### config.mk
export PLATFORM = ihp-sg13g2
export DESIGN_NAME = sound_ch2_sequencer
export DESIGN_NICKNAME = d
export VERILOG_FILES = /design/src/rtl/sound_ch2_sequencer.sv
export SDC_FILE = /design/constraint.sdc
export NUM_CORES = 1
export LEC_CHECK = 0
export BUFFER_PORTS_ARGS = -buffer_cell sg13g2_buf_4
export CAP_MARGIN = 25
export CORE_MARGIN = 17
export CORE_UTILIZATION = 35
export CTS_CLUSTER_DIAMETER = 200
export DETAILED_ROUTE_END_ITERATION = 7
export HOLD_SLACK_MARGIN = 0.03
export PLACE_DENSITY = 0.61
export SETUP_SLACK_MARGIN = 0.1
export SYNTH_ARGS = -nofsm -noshare
export SYNTH_HDL_FRONTEND = slang
export SYNTH_SLANG_ARGS = --single-unit
### constraint.sdc
create_clock -name I_CLK -period 1.08 [get_ports I_CLK]
set_input_delay 0.162 -clock I_CLK [delete_from_list [all_inputs] [get_ports I_CLK]]
set_output_delay 0.162 -clock I_CLK [all_outputs]
set_load 0.03 [all_outputs]
### src/rtl/sound_ch2_sequencer.sv
// Channel-2 pulse control: 512 Hz frame sequencer, length counter, volume envelope,
// trigger handling and DAC gating that feed the square-wave generator.
module sound_ch2_sequencer #(
  parameter int CLK_DIV = 65536
) (
  input  logic       I_CLK,
  input  logic       I_RESET_L,
  input  logic       I_SOUND_EN,
  input  logic [7:0] I_NR21,
  input  logic [7:0] I_NR22,
  input  logic [7:0] I_NR24,
  input  logic       I_NR21_WR,
  input  logic       I_NR22_WR,
  input  logic       I_NR24_WR,
  output logic       O_CH2_ON,
  output logic [3:0] O_VOLUME,
  output logic [1:0] O_DUTY,
  output logic [2:0] O_FS_STEP,
  output logic       O_LEN_TICK,
  output logic       O_ENV_TICK
);

  localparam int               DIV_W    = (CLK_DIV > 1) ? $clog2(CLK_DIV) : 1;
  localparam logic [DIV_W-1:0] DIV_LAST = DIV_W'(CLK_DIV - 1);

  typedef enum logic {
    ENV_IDLE = 1'b0,
    ENV_RUN  = 1'b1
  } env_state_t;

  logic [DIV_W-1:0] r_div;
  logic [2:0]       r_fs_step;
  logic             r_len_tick;
  logic             r_env_tick;
  logic             r_ch2_on;
  logic [6:0]       r_len_cnt;
  logic [3:0]       r_vol;
  logic [2:0]       r_env_timer;
  env_state_t       r_env_state;

  logic       w_trigger;
  logic       w_dac_on;
  logic       w_len_en;
  logic [2:0] w_period;
  logic       w_step;
  logic       w_unused_regs;

  assign w_trigger     = I_NR24_WR & I_NR24[7];
  assign w_dac_on      = |I_NR22[7:3];
  assign w_len_en      = I_NR24[6];
  assign w_period      = I_NR22[2:0];
  assign w_step        = (r_div == DIV_LAST);
  // NR22 writes take effect through the live register value; the strobe carries no extra meaning.
  assign w_unused_regs = &{1'b0, I_NR24[5:0], I_NR22_WR};

  // Frame sequencer: each step event emits registered tick pulses for the step just executed.
  always_ff @(posedge I_CLK or negedge I_RESET_L) begin
    if (!I_RESET_L) begin
      r_div      <= '0;
      r_fs_step  <= 3'd0;
      r_len_tick <= 1'b0;
      r_env_tick <= 1'b0;
    end else if (!I_SOUND_EN) begin
      r_div      <= '0;
      r_fs_step  <= 3'd0;
      r_len_tick <= 1'b0;
      r_env_tick <= 1'b0;
    end else begin
      r_len_tick <= 1'b0;
      r_env_tick <= 1'b0;
      if (w_step) begin
        r_div      <= '0;
        r_fs_step  <= r_fs_step + 3'd1;
        r_len_tick <= ~r_fs_step[0];
        r_env_tick <= (r_fs_step == 3'd7);
      end else begin
        r_div <= r_div + DIV_W'(1);
      end
    end
  end

  // Channel state and envelope FSM; trigger outranks register writes, which outrank ticks.
  always_ff @(posedge I_CLK or negedge I_RESET_L) begin
    if (!I_RESET_L) begin
      r_ch2_on    <= 1'b0;
      r_len_cnt   <= 7'd0;
      r_vol       <= 4'd0;
      r_env_timer <= 3'd0;
      r_env_state <= ENV_IDLE;
    end else if (!I_SOUND_EN) begin
      r_ch2_on    <= 1'b0;
      r_len_cnt   <= 7'd0;
      r_vol       <= 4'd0;
      r_env_timer <= 3'd0;
      r_env_state <= ENV_IDLE;
    end else if (w_trigger) begin
      r_ch2_on    <= w_dac_on;
      r_vol       <= I_NR22[7:4];
      r_env_timer <= w_period;
      r_env_state <= ENV_RUN;
      if (r_len_cnt == 7'd0) begin
        r_len_cnt <= 7'd64;
      end
    end else begin
      if (!w_dac_on) begin
        r_ch2_on <= 1'b0;
      end
      if (I_NR21_WR) begin
        r_len_cnt <= 7'd64 - {1'b0, I_NR21[5:0]};
      end else if (r_len_tick && w_len_en && (r_len_cnt != 7'd0)) begin
        r_len_cnt <= r_len_cnt - 7'd1;
        if (r_len_cnt == 7'd1) begin
          r_ch2_on <= 1'b0;
        end
      end
      if (r_env_tick && (r_env_state == ENV_RUN) && (w_period != 3'd0)) begin
        if (r_env_timer <= 3'd1) begin
          r_env_timer <= w_period;
          if (I_NR22[3]) begin
            if (r_vol == 4'd15) r_env_state <= ENV_IDLE;
            else                r_vol       <= r_vol + 4'd1;
          end else begin
            if (r_vol == 4'd0)  r_env_state <= ENV_IDLE;
            else                r_vol       <= r_vol - 4'd1;
          end
        end else begin
          r_env_timer <= r_env_timer - 3'd1;
        end
      end
    end
  end

  assign O_CH2_ON   = r_ch2_on;
  assign O_VOLUME   = r_ch2_on ? r_vol : 4'd0;
  assign O_DUTY     = I_NR21[7:6];
  assign O_FS_STEP  = r_fs_step;
  assign O_LEN_TICK = r_len_tick;
  assign O_ENV_TICK = r_env_tick;

endmodule

==> results of run 1 <==
==> tightest hold or removal path: stages <==
cell and delay [ns]:
buf_4 0.08, o21ai_1 0.04, a21oi_1 0.03
==> per-stage QoR <==
stage | total power, µW | cell area [µm²] | hold WS [ns] | setup WS [ns]
6_report | 3030 | 5330 | 0.114 | -0.0405
2_1_floorplan | 2130 | 3910 | 0.259 | -0.00545
5_1_grt | 3150 | 5330 | 0.0938 | -0.114
4_1_cts | 3000 | 5120 | 0.107 | -0.0173
3_5_place_dp | 2280 | 4710 | 0.309 | -0.0282
3_3_place_gp | 2270 | 4710 | 0.304 | -0.00867
==> cells by family (layout without fill, tap and decap cells) <==
kind of cell,count (synthesis),count (layout),share of synthesized area [%]
flip-flops,37,37,46.7
buffers and inverters,14,138,2.39
multiplexers,3,3,1.40
XOR/XNOR,24,24,8.98
AND/OR/NAND/NOR,127,127,29.8
AO/OA/AOI/OAI,42,42,10.7
==> worst paths after layout <==
check                                    startpoint                         end  slack (ns)  depth (start not counted)
setup / recovery                 r_div[3]$_DFF_PN0_    O_FS_STEP[2]$_DFFE_PN0P_       -0.04                          8
hold / removal                           I_SOUND_EN    r_len_cnt[6]$_DFFE_PN0P_        0.11                          3
setup reg to reg                 r_div[3]$_DFF_PN0_    O_FS_STEP[2]$_DFFE_PN0P_       -0.04                          8
hold reg to reg            O_FS_STEP[2]$_DFFE_PN0P_        O_ENV_TICK$_DFF_PN0_        0.33                          2
max in group asynchronous                 I_RESET_L    r_len_cnt[4]$_DFFE_PN0P_        0.63                          2
min in group asynchronous                 I_RESET_L  r_env_timer[1]$_DFFE_PN0P_        0.14                          1
==> sequential cells by signal, summed over array words and instances, names as in the netlist <==
signal       cells
O_ENV_TICK       1
O_CH2_ON         1
r_div           16
r_vol            4
r_env_timer      3
r_len_cnt        7
O_LEN_TICK       1
r_env_state      1
O_FS_STEP        3
==> cell type report <==
cell class              instances  share of cell area, %
clock buffers                  12                   2.86
clock inverters                 3                  0.307
inverters                       5                  0.511
multi-input cells             196                   39.8
flip-flops and latches         37                   34.5
repair buffers                118                   22.0
==> power groups by stage <==
stage	clock, µW	sequential (µW)	combinational [µW]
final	680	1950	398
after global routing	764	1950	437
after CTS	703	1940	351
after detailed placement	0	1960	317
after global placement	0	1960	311
after floorplan	0	1970	159
==> placed cells by master (no fill, tap or decap), types with 13 or more instances in the layout <==
cell,synthesis,final
dfrbpq_1,37,22
buf_1,9,69
dfrbpq_2,0,15
o21ai_1,17,17
nor2_1,31,28
nand3_1,15,15
a21oi_1,15,13
buf_4,0,39
nand2_1,19,15
buf_2,0,18
==> timing repair <==
item | 4_1_cts | 5_1_grt
pin swaps | 20 | 22
setup endpoints to repair | 22 | 25
gates resized for setup | 23 | 25
setup buffers | 16 | 14
cloned | 0 | 0
==> layer usage <==
metal | up-vias | part of all wire, %
Metal3 | 49 | 41
Metal1 | 1156 | -
Metal2 | 930 | 57
Metal5 | - | 0
Metal4 | 0 | 2.7
==> key figures, run 1 <==
GRT
  – Initial antenna violation count: 0
  – GR Util Metal4: 0.288%
  – Vias in the first global route: 2196
  – Largest net degree at the start of global routing: 9
  – Global Route Metal3 Usage: 8.71%
  – Tot GR Track Use: 5.79%
  – GR Util Metal2: 15.0%
  – GRT busiest layer: Metal2
  – Grt ovf: 0
  – First-pass GRT wire length: 12.9 mm

Placement
  – Dpl cells: 326
  – Dpl hpwl: 5.85 mm
  – Gpl congestion: 0.468
  – Port-buffer cells: 30

Floorplan
  – Core Footprint: 10700 µm²
  – Tapcell Cnt: 0
  – Die height: 139 µm
  – Row count: 27
  – Initial core utilization: 36.3%
  – I/O pins: 42
  – DIE AREA: 19400 µm²
  – Die width: 139 µm

Finish
  – Post-route insts no fill: 371
  – Fillcell total: 634
  – Fin nets: 397
  – Register area: 1840 µm²
  – Layout cell share with drive strength beyond 1: 27.0%
  – Multi-input logic area: 2120 µm²
  – Final core occ: 49.9%
  – Area growth syn-to-layout: 37.3%
  – Diode count: 0

Logic synthesis
  – Syn Inst Count: 247
  – Top post-synthesis cells by area: dfrbpq_1 47%, nor2_1 5.8%, xnor2_1 4.5%
  – Cell Area, Synth: 3880 µm²
  – Top_reg_cell synth: dfrbpq_1
  – Top cells by count, synth: 37 x dfrbpq_1, 31 x nor2_1, 19 x nand2_1
  – Post-synthesis sequential area ratio: 46.7%
  – Syn. warnings: 1
  – Biggest area consumer among synthesized cells: dfrbpq_1
  – FF+latch count, synth: 37
  – Post-synth cell types: 27
  – Count leader, synth: dfrbpq_1
  – Post-synth top area share: 46.7%
  – Syn nets: 277
  – Syn Area/Cell: 15.7 µm²

Route
  – Drt first pass iters: 4
  – Initial DRC Count: 145
  – Metal3 routed WL: 3.22 mm
  – Routed Metal2 length: 4.48 mm
  – Via Count: 2135
  – DRC: 0
  – Routed length on Metal4: 214 µm
  – ANT nets after route: 0
  – Via-per-instance ratio: 5.75
  – Avg WL per Cell: 21.3 µm
  – WL final: 7.92 mm

STA
  – TNS Setup: -0.146 ns
  – Min Clock Period, post-route: 1.12 ns
  – Setup violators final: 5
  – Setup WS post-layout: -0.0405 ns
  – Achievable frequency: 0.892 GHz
  – Max-fanout violation count: 0
  – Hold Fails Final Rpt: 0
  – Worst slew pin tran: 0.247 ns
  – Rel. slew slack: 90.1%
  – Fin crit share: 104%
  – Slew Viols, Final: 0
  – RSZ-0062 raised after global routing: true
  – Skew final: 0.00978 ns

Worst setup path
  – Crit path largest cell delay: 0.20 ns
  – Setup crit end kind: register
  – Crit Path Class: reg -> reg
  – Bufs and invs on worst path: 3
  – Top delay family on crit path: simple AND/OR/NAND/NOR gates
  – Worst path cell trace: nand4_1 > buf_1 > nor3_2 > nand4_1 > buf_2 > buf_2 > o21ai_1 > a21oi_1
  – Crit path required time: 1.18 ns
  – Crit start category: register
  – Worst path slowest cell: dfrbpq_2
  – Crit-path max FO: 3
  – CP Data Arrival Time: 1.22 ns

Clock network
  – Hold-fix buffers, CTS: 0
  – Root Buffer: buf_4
  – # clock sinks: 37
  – H-tree levels: 3
  – Clock Pin Slew Worst Setup and Hold Paths: 0.05 ns
  – Clk buf depth: 2
  – Clock Latency Late Sink: 0.23 ns
  – TritonCTS clock tree: done
  – TritonCTS Buffers: 9

Run
  – Max-Cap Viols: 0

Power
  – Leakage power: 0.363 µW
  – Clock group share of total power: 22.5%
  – Switch share: 18.8%
  – Pwr per Cell Area: 568 nW/µm²
  – Flop pwr share: 64.4%
  – Internal power: 2460 µW
  – Combinational Power Share: 13.2%
  – Worst vdd ir: 3570 µV
  – NetSw: 569 µW

Status
  – Status: finished, violations left
  – Violated checks: setup timing

Min path
  – Hold WC Path Type: in -> reg
Power figures use the tool's default switching activity.
==> run 2: changes to the inputs <==
--- a/config.mk
+++ b/config.mk
@@ -13,4 +13,6 @@
 export DETAILED_ROUTE_END_ITERATION = 7
+export GPL_TIMING_DRIVEN = 1
 export HOLD_SLACK_MARGIN = 0.03
 export PLACE_DENSITY = 0.61
+export RECOVER_POWER = 100
 export SETUP_SLACK_MARGIN = 0.1
==> constraint.sdc (replaced) <==
create_clock -name I_CLK -period 1.08 [get_ports I_CLK]
set_input_delay 0.216 -clock I_CLK [delete_from_list [all_inputs] [get_ports I_CLK]]
set_output_delay 0.216 -clock I_CLK [all_outputs]
set_load 0.03 [all_outputs]
==> run 2 against run 1 <==
Net effect:
- the run still ends with setup timing unresolved
- combinational power fell by 7.0%
- clock skew fell by 0.0020 ns
- core utilization fell by 1.7 points
==> key figures, run 2 (same netlist as run 1, synthesis figures left out) <==
STA
  – Setup violators final: 4 (was 5)
  – Hold Fails Final Rpt: 0 (unchanged)
  – Rel. slew slack: 90.4% (was 90.1%)
  – Achievable frequency: 0.920 GHz (was 0.892 GHz)
  – Max-fanout violation count: 0 (unchanged)
  – Fin crit share: 101% (was 104%)
  – Worst slew pin tran: 0.240 ns (was 0.247 ns)
  – Min Clock Period, post-route: 1.09 ns (was 1.12 ns)
  – Slew Viols, Final: 0 (unchanged)
  – Setup WS post-layout: -0.00748 ns (was -0.0405 ns)
  – RSZ-0062 raised after global routing: true (unchanged)
  – Skew final: 0.00777 ns (was 0.00978 ns)

Floorplan
  – Die height: 139 µm (unchanged)
  – Tapcell Cnt: 0 (unchanged)
  – Die width: 139 µm (unchanged)
  – I/O pins: 42 (unchanged)
  – Initial core utilization: 36.3% (unchanged)
  – Core Footprint: 10700 µm² (unchanged)
  – DIE AREA: 19400 µm² (unchanged)
  – Row count: 27 (unchanged)

GRT
  – First-pass GRT wire length: 12.5 mm (was 12.9 mm)
  – Largest net degree at the start of global routing: 9 (unchanged)
  – Vias in the first global route: 2142 (was 2196)
  – Grt ovf: 0 (unchanged)
  – Initial antenna violation count: 0 (unchanged)
  – Tot GR Track Use: 5.58% (was 5.79%)

Route
  – Drt first pass iters: 4 (unchanged)
  – ANT nets after route: 0 (unchanged)
  – Via Count: 2147 (was 2135)
  – WL final: 7.95 mm (was 7.92 mm)
  – Initial DRC Count: 213 (was 145)
  – Avg WL per Cell: 21.6 µm (was 21.3 µm)
  – DRC: 0 (unchanged)
  – Via-per-instance ratio: 5.83 (was 5.75)

Worst setup path
  – Crit Path Class: reg -> reg (unchanged)
  – Crit path required time: 1.18 ns (about the same)
  – Crit start category: register (unchanged)
  – Setup crit end kind: register (unchanged)
  – CP Data Arrival Time: 1.19 ns (was 1.22 ns)
  – Crit-path max FO: 2 (was 3)
  – Cells on worst reg2reg path: 9 (was 8)

Finish
  – Area growth syn-to-layout: 32.6% (was 37.3%)
  – Fin nets: 393 (was 397)
  – Max FFs per register: 16 (unchanged)
  – Most frequent cells in the layout: 87 x buf_1, 30 x nor2_1, 29 x buf_4 (was 69 x buf_1, 39 x buf_4, 28 x nor2_1)
  – Reg with most FFs: r_div (unchanged)
  – Fillcell total: 663 (was 634)
  – Register area: 1840 µm² (about the same)
  – Layout cell share with drive strength beyond 1: 19.6% (was 27.0%)
  – Biggest regs: r_div (16), r_len_cnt (7), r_vol (4) (unchanged)
  – Commonest non-fill, non-tap cell in the layout: buf_1 (unchanged)
  – Multi-input logic area: 2100 µm² (was 2120 µm²)
  – Diode count: 0 (unchanged)

Placement
  – Worst slack, placed: -0.0389 ns (was -0.0282 ns)
  – Gpl congestion: 0.471 (was 0.468)
  – Dpl hpwl: 5.80 mm (was 5.85 mm)
  – Port-buffer cells: 30 (unchanged)

Clock network
  – Root Buffer: buf_4 (unchanged)
  – TritonCTS clock tree: done (unchanged)
  – # clock sinks: 37 (unchanged)
  – TritonCTS Buffers: 9 (unchanged)
  – Clock Latency Late Sink: 0.23 ns (about the same)
  – Clock Pin Slew Worst Setup and Hold Paths: 0.05 ns (about the same)
  – Clk buf depth: 2 (unchanged)
  – H-tree levels: 3 (unchanged)

Power
  – Pwr per Cell Area: 586 nW/µm² (was 568 nW/µm²)
  – Total chip power: 3010 µW (was 3030 µW)
  – Worst vdd ir: 5470 µV (was 3570 µV)
  – Leakage power: 0.363 µW (about the same)

Min path
  – Hold WC Path Type: in -> reg (unchanged)
  – Hold path depth: 3 (unchanged)

Status
  – Status: finished, violations left (unchanged)
  – Violated checks: setup timing (unchanged)

Run
  – Max-Cap Viols: 0 (unchanged)
run 2: cell types whose count changed in the layout (fill, tap and decap cells not counted), moves of 2 or more:
cell / change
buf_2: -8
nor2_1: +2
buf_8: -3
buf_4: -10
nor2_2: -2
buf_1: +18
dfrbpq_2: -2
dfrbpq_1: +2
run 2: final timing paths:
kind / startpoint / to / slack (ns)
worst max register to register: r_div[6]$_DFF_PN0_ / r_div[9]$_DFF_PN0_ / -0.007
worst min-delay path: I_NR22[2] / r_env_timer[2]$_DFFE_PN0P_ / 0.17
worst max-delay path: r_div[6]$_DFF_PN0_ / r_div[9]$_DFF_PN0_ / -0.007
min in group asynchronous: I_RESET_L / r_div[3]$_DFF_PN0_ / 0.27
worst min register to register: O_FS_STEP[2]$_DFFE_PN0P_ / O_ENV_TICK$_DFF_PN0_ / 0.33
max in group asynchronous: I_RESET_L / r_len_cnt[4]$_DFFE_PN0P_ / 0.50
run 2: metal layers:
metal	GRT usage (%)	vias up	routed length (µm)	share of wire [%]
Metal5	0	-	0	0
Metal4	0	0	280	3.5
Metal3	8.58	55	3330	42
Metal2	14.4	945	4340	55
Metal1	-	1147	-	-
run 2: cell type report:
class	instances	area share, %
inverter	5	0.529
clock buffer	13	3.11
multi-input combinational	196	40.8
timing repair buffer	114	19.6
clock inverter	3	0.318
sequential	37	35.7
run 2: metrics by stage:
| step | util (%) | area, µm² | cells | TNS (ns) | hold slack (ns) |
|---|---|---|---|---|---|
| 4_1_cts | 47.1 | 5030 | 351 | -0.0617 | 0.158 |
| 6_report | 48.1 | 5140 | 368 | -0.0163 | 0.168 |
| 2_1_floorplan | - | 3910 | 247 | -0.00545 | 0.260 |
| 3_3_place_gp | 44.0 | 4700 | 323 | 0 | 0.308 |
| 5_1_grt | 48.1 | 5140 | 368 | -1.02 | 0.169 |
| 3_5_place_dp | 44.0 | 4700 | 323 | -0.0664 | 0.313 |
run 2: critical path: stages, from the launching register on:
cell and delay [ns]:
dfrbpq_2 0.19, nand4_1 0.16, nor3_2 0.13, buf_1 0.10, buf_1 0.07, buf_1 0.06, buf_1 0.06, buf_1 0.07
xnor2_1 0.08, nor2_1 0.04
run 2: where the power goes:
part / total, µW / switching (µW) / internal [µW]
Clock: 695 / 340 / 355
Sequential: 1950 / 27.8 / 1920
Combinational: 370 / 199 / 171
run 2: repair_timing:
| action | 4_1_cts | 5_1_grt |
|---|---|---|
| setup buffers | 12 | 17 |
| hold buffers | 0 | 0 |
| resized for setup | 14 | 19 |
| hold endpoints to repair | 0 | 0 |
| pin swaps | 15 | 25 |
| setup endpoints to repair | 21 | 24 |
==> run 3: changes to the inputs <==
Settings changed: CORE_UTILIZATION 35 to 50, PLACE_DENSITY 0.61 to 0.81.
==> run 3 against run 2 <==
Net effect:
- the run now ends clean
- hold slack gained 0.0098 ns
- critical path depth shrank 2
- sequential share of layout area grew 0.31 points
- fmax grew 2.8%
- combinational power is essentially flat
- power shrank 0.57%
- die area shrank 23%
- clock power shrank 3%
- non-clock buffer count shrank 13
- final area shrank 0.85%
- first-iteration DRC count shrank 43%
- worst setup slack gained 0.030 ns
- highest routed layer is now Metal5
==> key figures, run 3 (same netlist as run 1, synthesis figures left out) <==
STA
  – Fin crit share: 97.9% (was 101%)
  – RSZ-0062 raised after global routing: true (unchanged)
  – Rel. slew slack: 89.2% (was 90.4%)
  – Hold Slack: 0.177 ns (was 0.168 ns)
  – Setup violators final: 0 (was 4)
  – Achievable frequency: 0.946 GHz (was 0.920 GHz)
  – Setup WS post-layout: 0.0224 ns (was -0.00748 ns)
  – Max-fanout violation count: 0 (unchanged)
  – Min Clock Period, post-route: 1.06 ns (was 1.09 ns)
  – Worst slew pin tran: 0.271 ns (was 0.240 ns)
  – Hold Fails Final Rpt: 0 (unchanged)
  – Slew Viols, Final: 0 (unchanged)
  – Skew final: 0.00754 ns (was 0.00777 ns)

Worst setup path
  – Worst reg2reg endpoint: O_FS_STEP[2]$_DFFE_PN0P_ (was r_div[9]$_DFF_PN0_)
  – Cells on worst reg2reg path: 7 (was 9)
  – Crit Path Class: reg -> reg (unchanged)
  – FF-to-FF setup slack: 0.02 ns (was -0.007 ns)
  – CP Data Arrival Time: 1.16 ns (was 1.19 ns)
  – Worst path slowest cell: dfrbpq_2 (unchanged)
  – Worst path cell trace: nand4_1 > buf_4 > nor3_2 > nand4_1 > buf_2 > or3_1 > a21oi_1 (was nand4_1 > nor3_2 > buf_1 > buf_1 > buf_1 > buf_1 > buf_1 > xnor2_1 > nor2_1)
  – Setup crit end kind: register (unchanged)
  – Top cell by count, worst path: nand4_1 (was buf_1)
  – Reg-to-reg startpoint: r_div[3]$_DFF_PN0_ (was r_div[6]$_DFF_PN0_)
  – Crit-path max FO: 5 (was 2)
  – Crit start category: register (unchanged)
  – Crit path largest cell delay: 0.19 ns (about the same)
  – Bufs and invs on worst path: 2 (was 5)
  – Crit path required time: 1.18 ns (about the same)
  – Top delay family on crit path: simple AND/OR/NAND/NOR gates (was buffers and inverters)

Finish
  – Post-route insts no fill: 355 (was 368)
  – Diode count: 0 (unchanged)
  – Final core occ: 70.2% (was 48.1%)
  – Fin nets: 380 (was 393)
  – Biggest regs: r_div (16), r_len_cnt (7), r_vol (4) (unchanged)
  – Fillcell total: 345 (was 663)
  – Multi-input logic area: 2110 µm² (was 2100 µm²)
  – Register area: 1840 µm² (unchanged)
  – Reg with most FFs: r_div (unchanged)
  – Most frequent cells in the layout: 73 x buf_1, 32 x buf_4, 29 x nor2_1 (was 87 x buf_1, 30 x nor2_1, 29 x buf_4)
  – Commonest non-fill, non-tap cell in the layout: buf_1 (unchanged)
  – Area growth syn-to-layout: 31.4% (was 32.6%)
  – Max FFs per register: 16 (unchanged)
  – Layout cell share with drive strength beyond 1: 21.4% (was 19.6%)

Route
  – Drt first pass iters: 4 (unchanged)
  – DRC: 0 (unchanged)
  – WL final: 7.95 mm (about the same)
  – Via Count: 2144 (was 2147)
  – Initial DRC Count: 122 (was 213)
  – Metal3 routed WL: 3.02 mm (was 3.33 mm)
  – Avg WL per Cell: 22.4 µm (was 21.6 µm)
  – Routed length on Metal4: 407 µm (was 280 µm)
  – ANT nets after route: 0 (unchanged)
  – Via-per-instance ratio: 6.04 (was 5.83)
  – Routed Metal2 length: 4.47 mm (was 4.34 mm)

Floorplan
  – Row count: 22 (was 27)
  – Tapcell Cnt: 0 (unchanged)
  – I/O pins: 42 (unchanged)
  – Die width: 122 µm (was 139 µm)
  – DIE AREA: 14900 µm² (was 19400 µm²)
  – Die height: 122 µm (was 139 µm)
  – Initial core utilization: 53.4% (was 36.3%)
  – Core Footprint: 7260 µm² (was 10700 µm²)

Clock network
  – H-tree levels: 3 (unchanged)
  – TritonCTS clock tree: done (unchanged)
  – # clock sinks: 37 (unchanged)
  – Clock Pin Slew Worst Setup and Hold Paths: 0.04 ns (was 0.05 ns)
  – Hold-fix buffers, CTS: 0 (unchanged)
  – Clock Latency Late Sink: 0.22 ns (was 0.23 ns)
  – Root Buffer: buf_4 (unchanged)
  – Clk buf depth: 2 (unchanged)
  – TritonCTS Buffers: 9 (unchanged)

Power
  – Total chip power: 2990 µW (was 3010 µW)
  – Leakage power: 0.165 µW (was 0.363 µW)
  – Worst vdd ir: 9570 µV (was 5470 µV)
  – Pwr per Cell Area: 587 nW/µm² (was 586 nW/µm²)

GRT
  – First-pass GRT wire length: 12.6 mm (was 12.5 mm)
  – Largest net degree at the start of global routing: 9 (unchanged)
  – Initial antenna violation count: 0 (unchanged)
  – Vias in the first global route: 2073 (was 2142)
  – Grt ovf: 0 (unchanged)
  – Tot GR Track Use: 7.65% (was 5.58%)

Placement
  – Worst slack, placed: -0.0508 ns (was -0.0389 ns)
  – Port-buffer cells: 30 (unchanged)
  – Gpl congestion: 0.449 (was 0.471)
  – Dpl cells: 321 (was 323)
  – Dpl hpwl: 5.61 mm (was 5.80 mm)

Min path
  – Worst hold endpoint: r_env_timer[2]$_DFFE_PN0P_ (unchanged)
  – Hold path depth: 3 (unchanged)
  – Hold Path Origin: I_NR22[2] (unchanged)
  – Hold WC Path Type: in -> reg (unchanged)

Status
  – Status: completed (was finished, violations left)

Run
  – Max-Cap Viols: 0 (unchanged)
==> run 3: cell count changes in the layout (fill, tap and decap cells not counted), sizes merged <==
cell and delta:
buf -13
==> run 3: how the worst max path moves through the flow <==
stage	end	from	cells past startpoint	slack (ns)
2_1_floorplan	O_FS_STEP[2]$_DFFE_PN0P_	r_div[0]$_DFF_PN0_	5	-0.005
3_3_place_gp	r_vol[3]$_DFFE_PN0P_	I_NR22[1]	6	-0.02
3_5_place_dp	r_vol[1]$_DFFE_PN0P_	I_NR22[1]	6	-0.05
4_1_cts	r_div[11]$_DFF_PN0_	r_div[3]$_DFF_PN0_	5	0.03
5_1_grt	O_FS_STEP[2]$_DFFE_PN0P_	r_div[3]$_DFF_PN0_	7	-0.06
6_report	O_FS_STEP[2]$_DFFE_PN0P_	r_div[3]$_DFF_PN0_	7	0.02
==> run 3: worst reg2reg max path: cells and delay by family (launching register included) <==
kind                   cells  stage delay [ns]
AND/OR/NAND/NOR            4             0.44
buffers and inverters      2             0.23
flip-flops                 1             0.19
AO/OA/AOI/OAI              1             0.07
==> run 3: per-layer routing <==
layer   track usage, %  up-vias  share of wire [%]
Metal1               -     1122                  -
Metal4               0        4                5.1
Metal5               0        -               0.72
Metal2            21.0      932                 56
Metal3            10.8       86                 38
==> run 3: area by class of cell <==
| type | count | share of cell area (%) |
|---|---|---|
| Inverter | 5 | 0.534 |
| Clock inverter | 3 | 0.320 |
| Sequential cell | 37 | 36.0 |
| Clock buffer | 13 | 3.13 |
| Timing Repair Buffer | 101 | 18.5 |
| Multi-Input combinational cell | 196 | 41.5 |
==> run 3: what timing repair did <==
item                                    4_1_cts  5_1_grt
gates resized for setup                      18       21
setup buffers                                11        7
pin swaps                                    24       28
endpoints found under the setup margin       24       28
==> run 3: per-stage QoR <==
step	instance area, µm²	setup TNS, ns
after floorplan	3910	-0.00545
after global placement	4680	-0.0417
after detailed placement	4680	-0.126
after CTS	5020	0
after global routing	5100	-0.221
final	5100	0
==> run 3: where the power goes <==
group          total, µW  switching (µW)  internal, µW
Sequential          1950            29.7          1920
Combinational        371             203           168
Clock                675             320           355
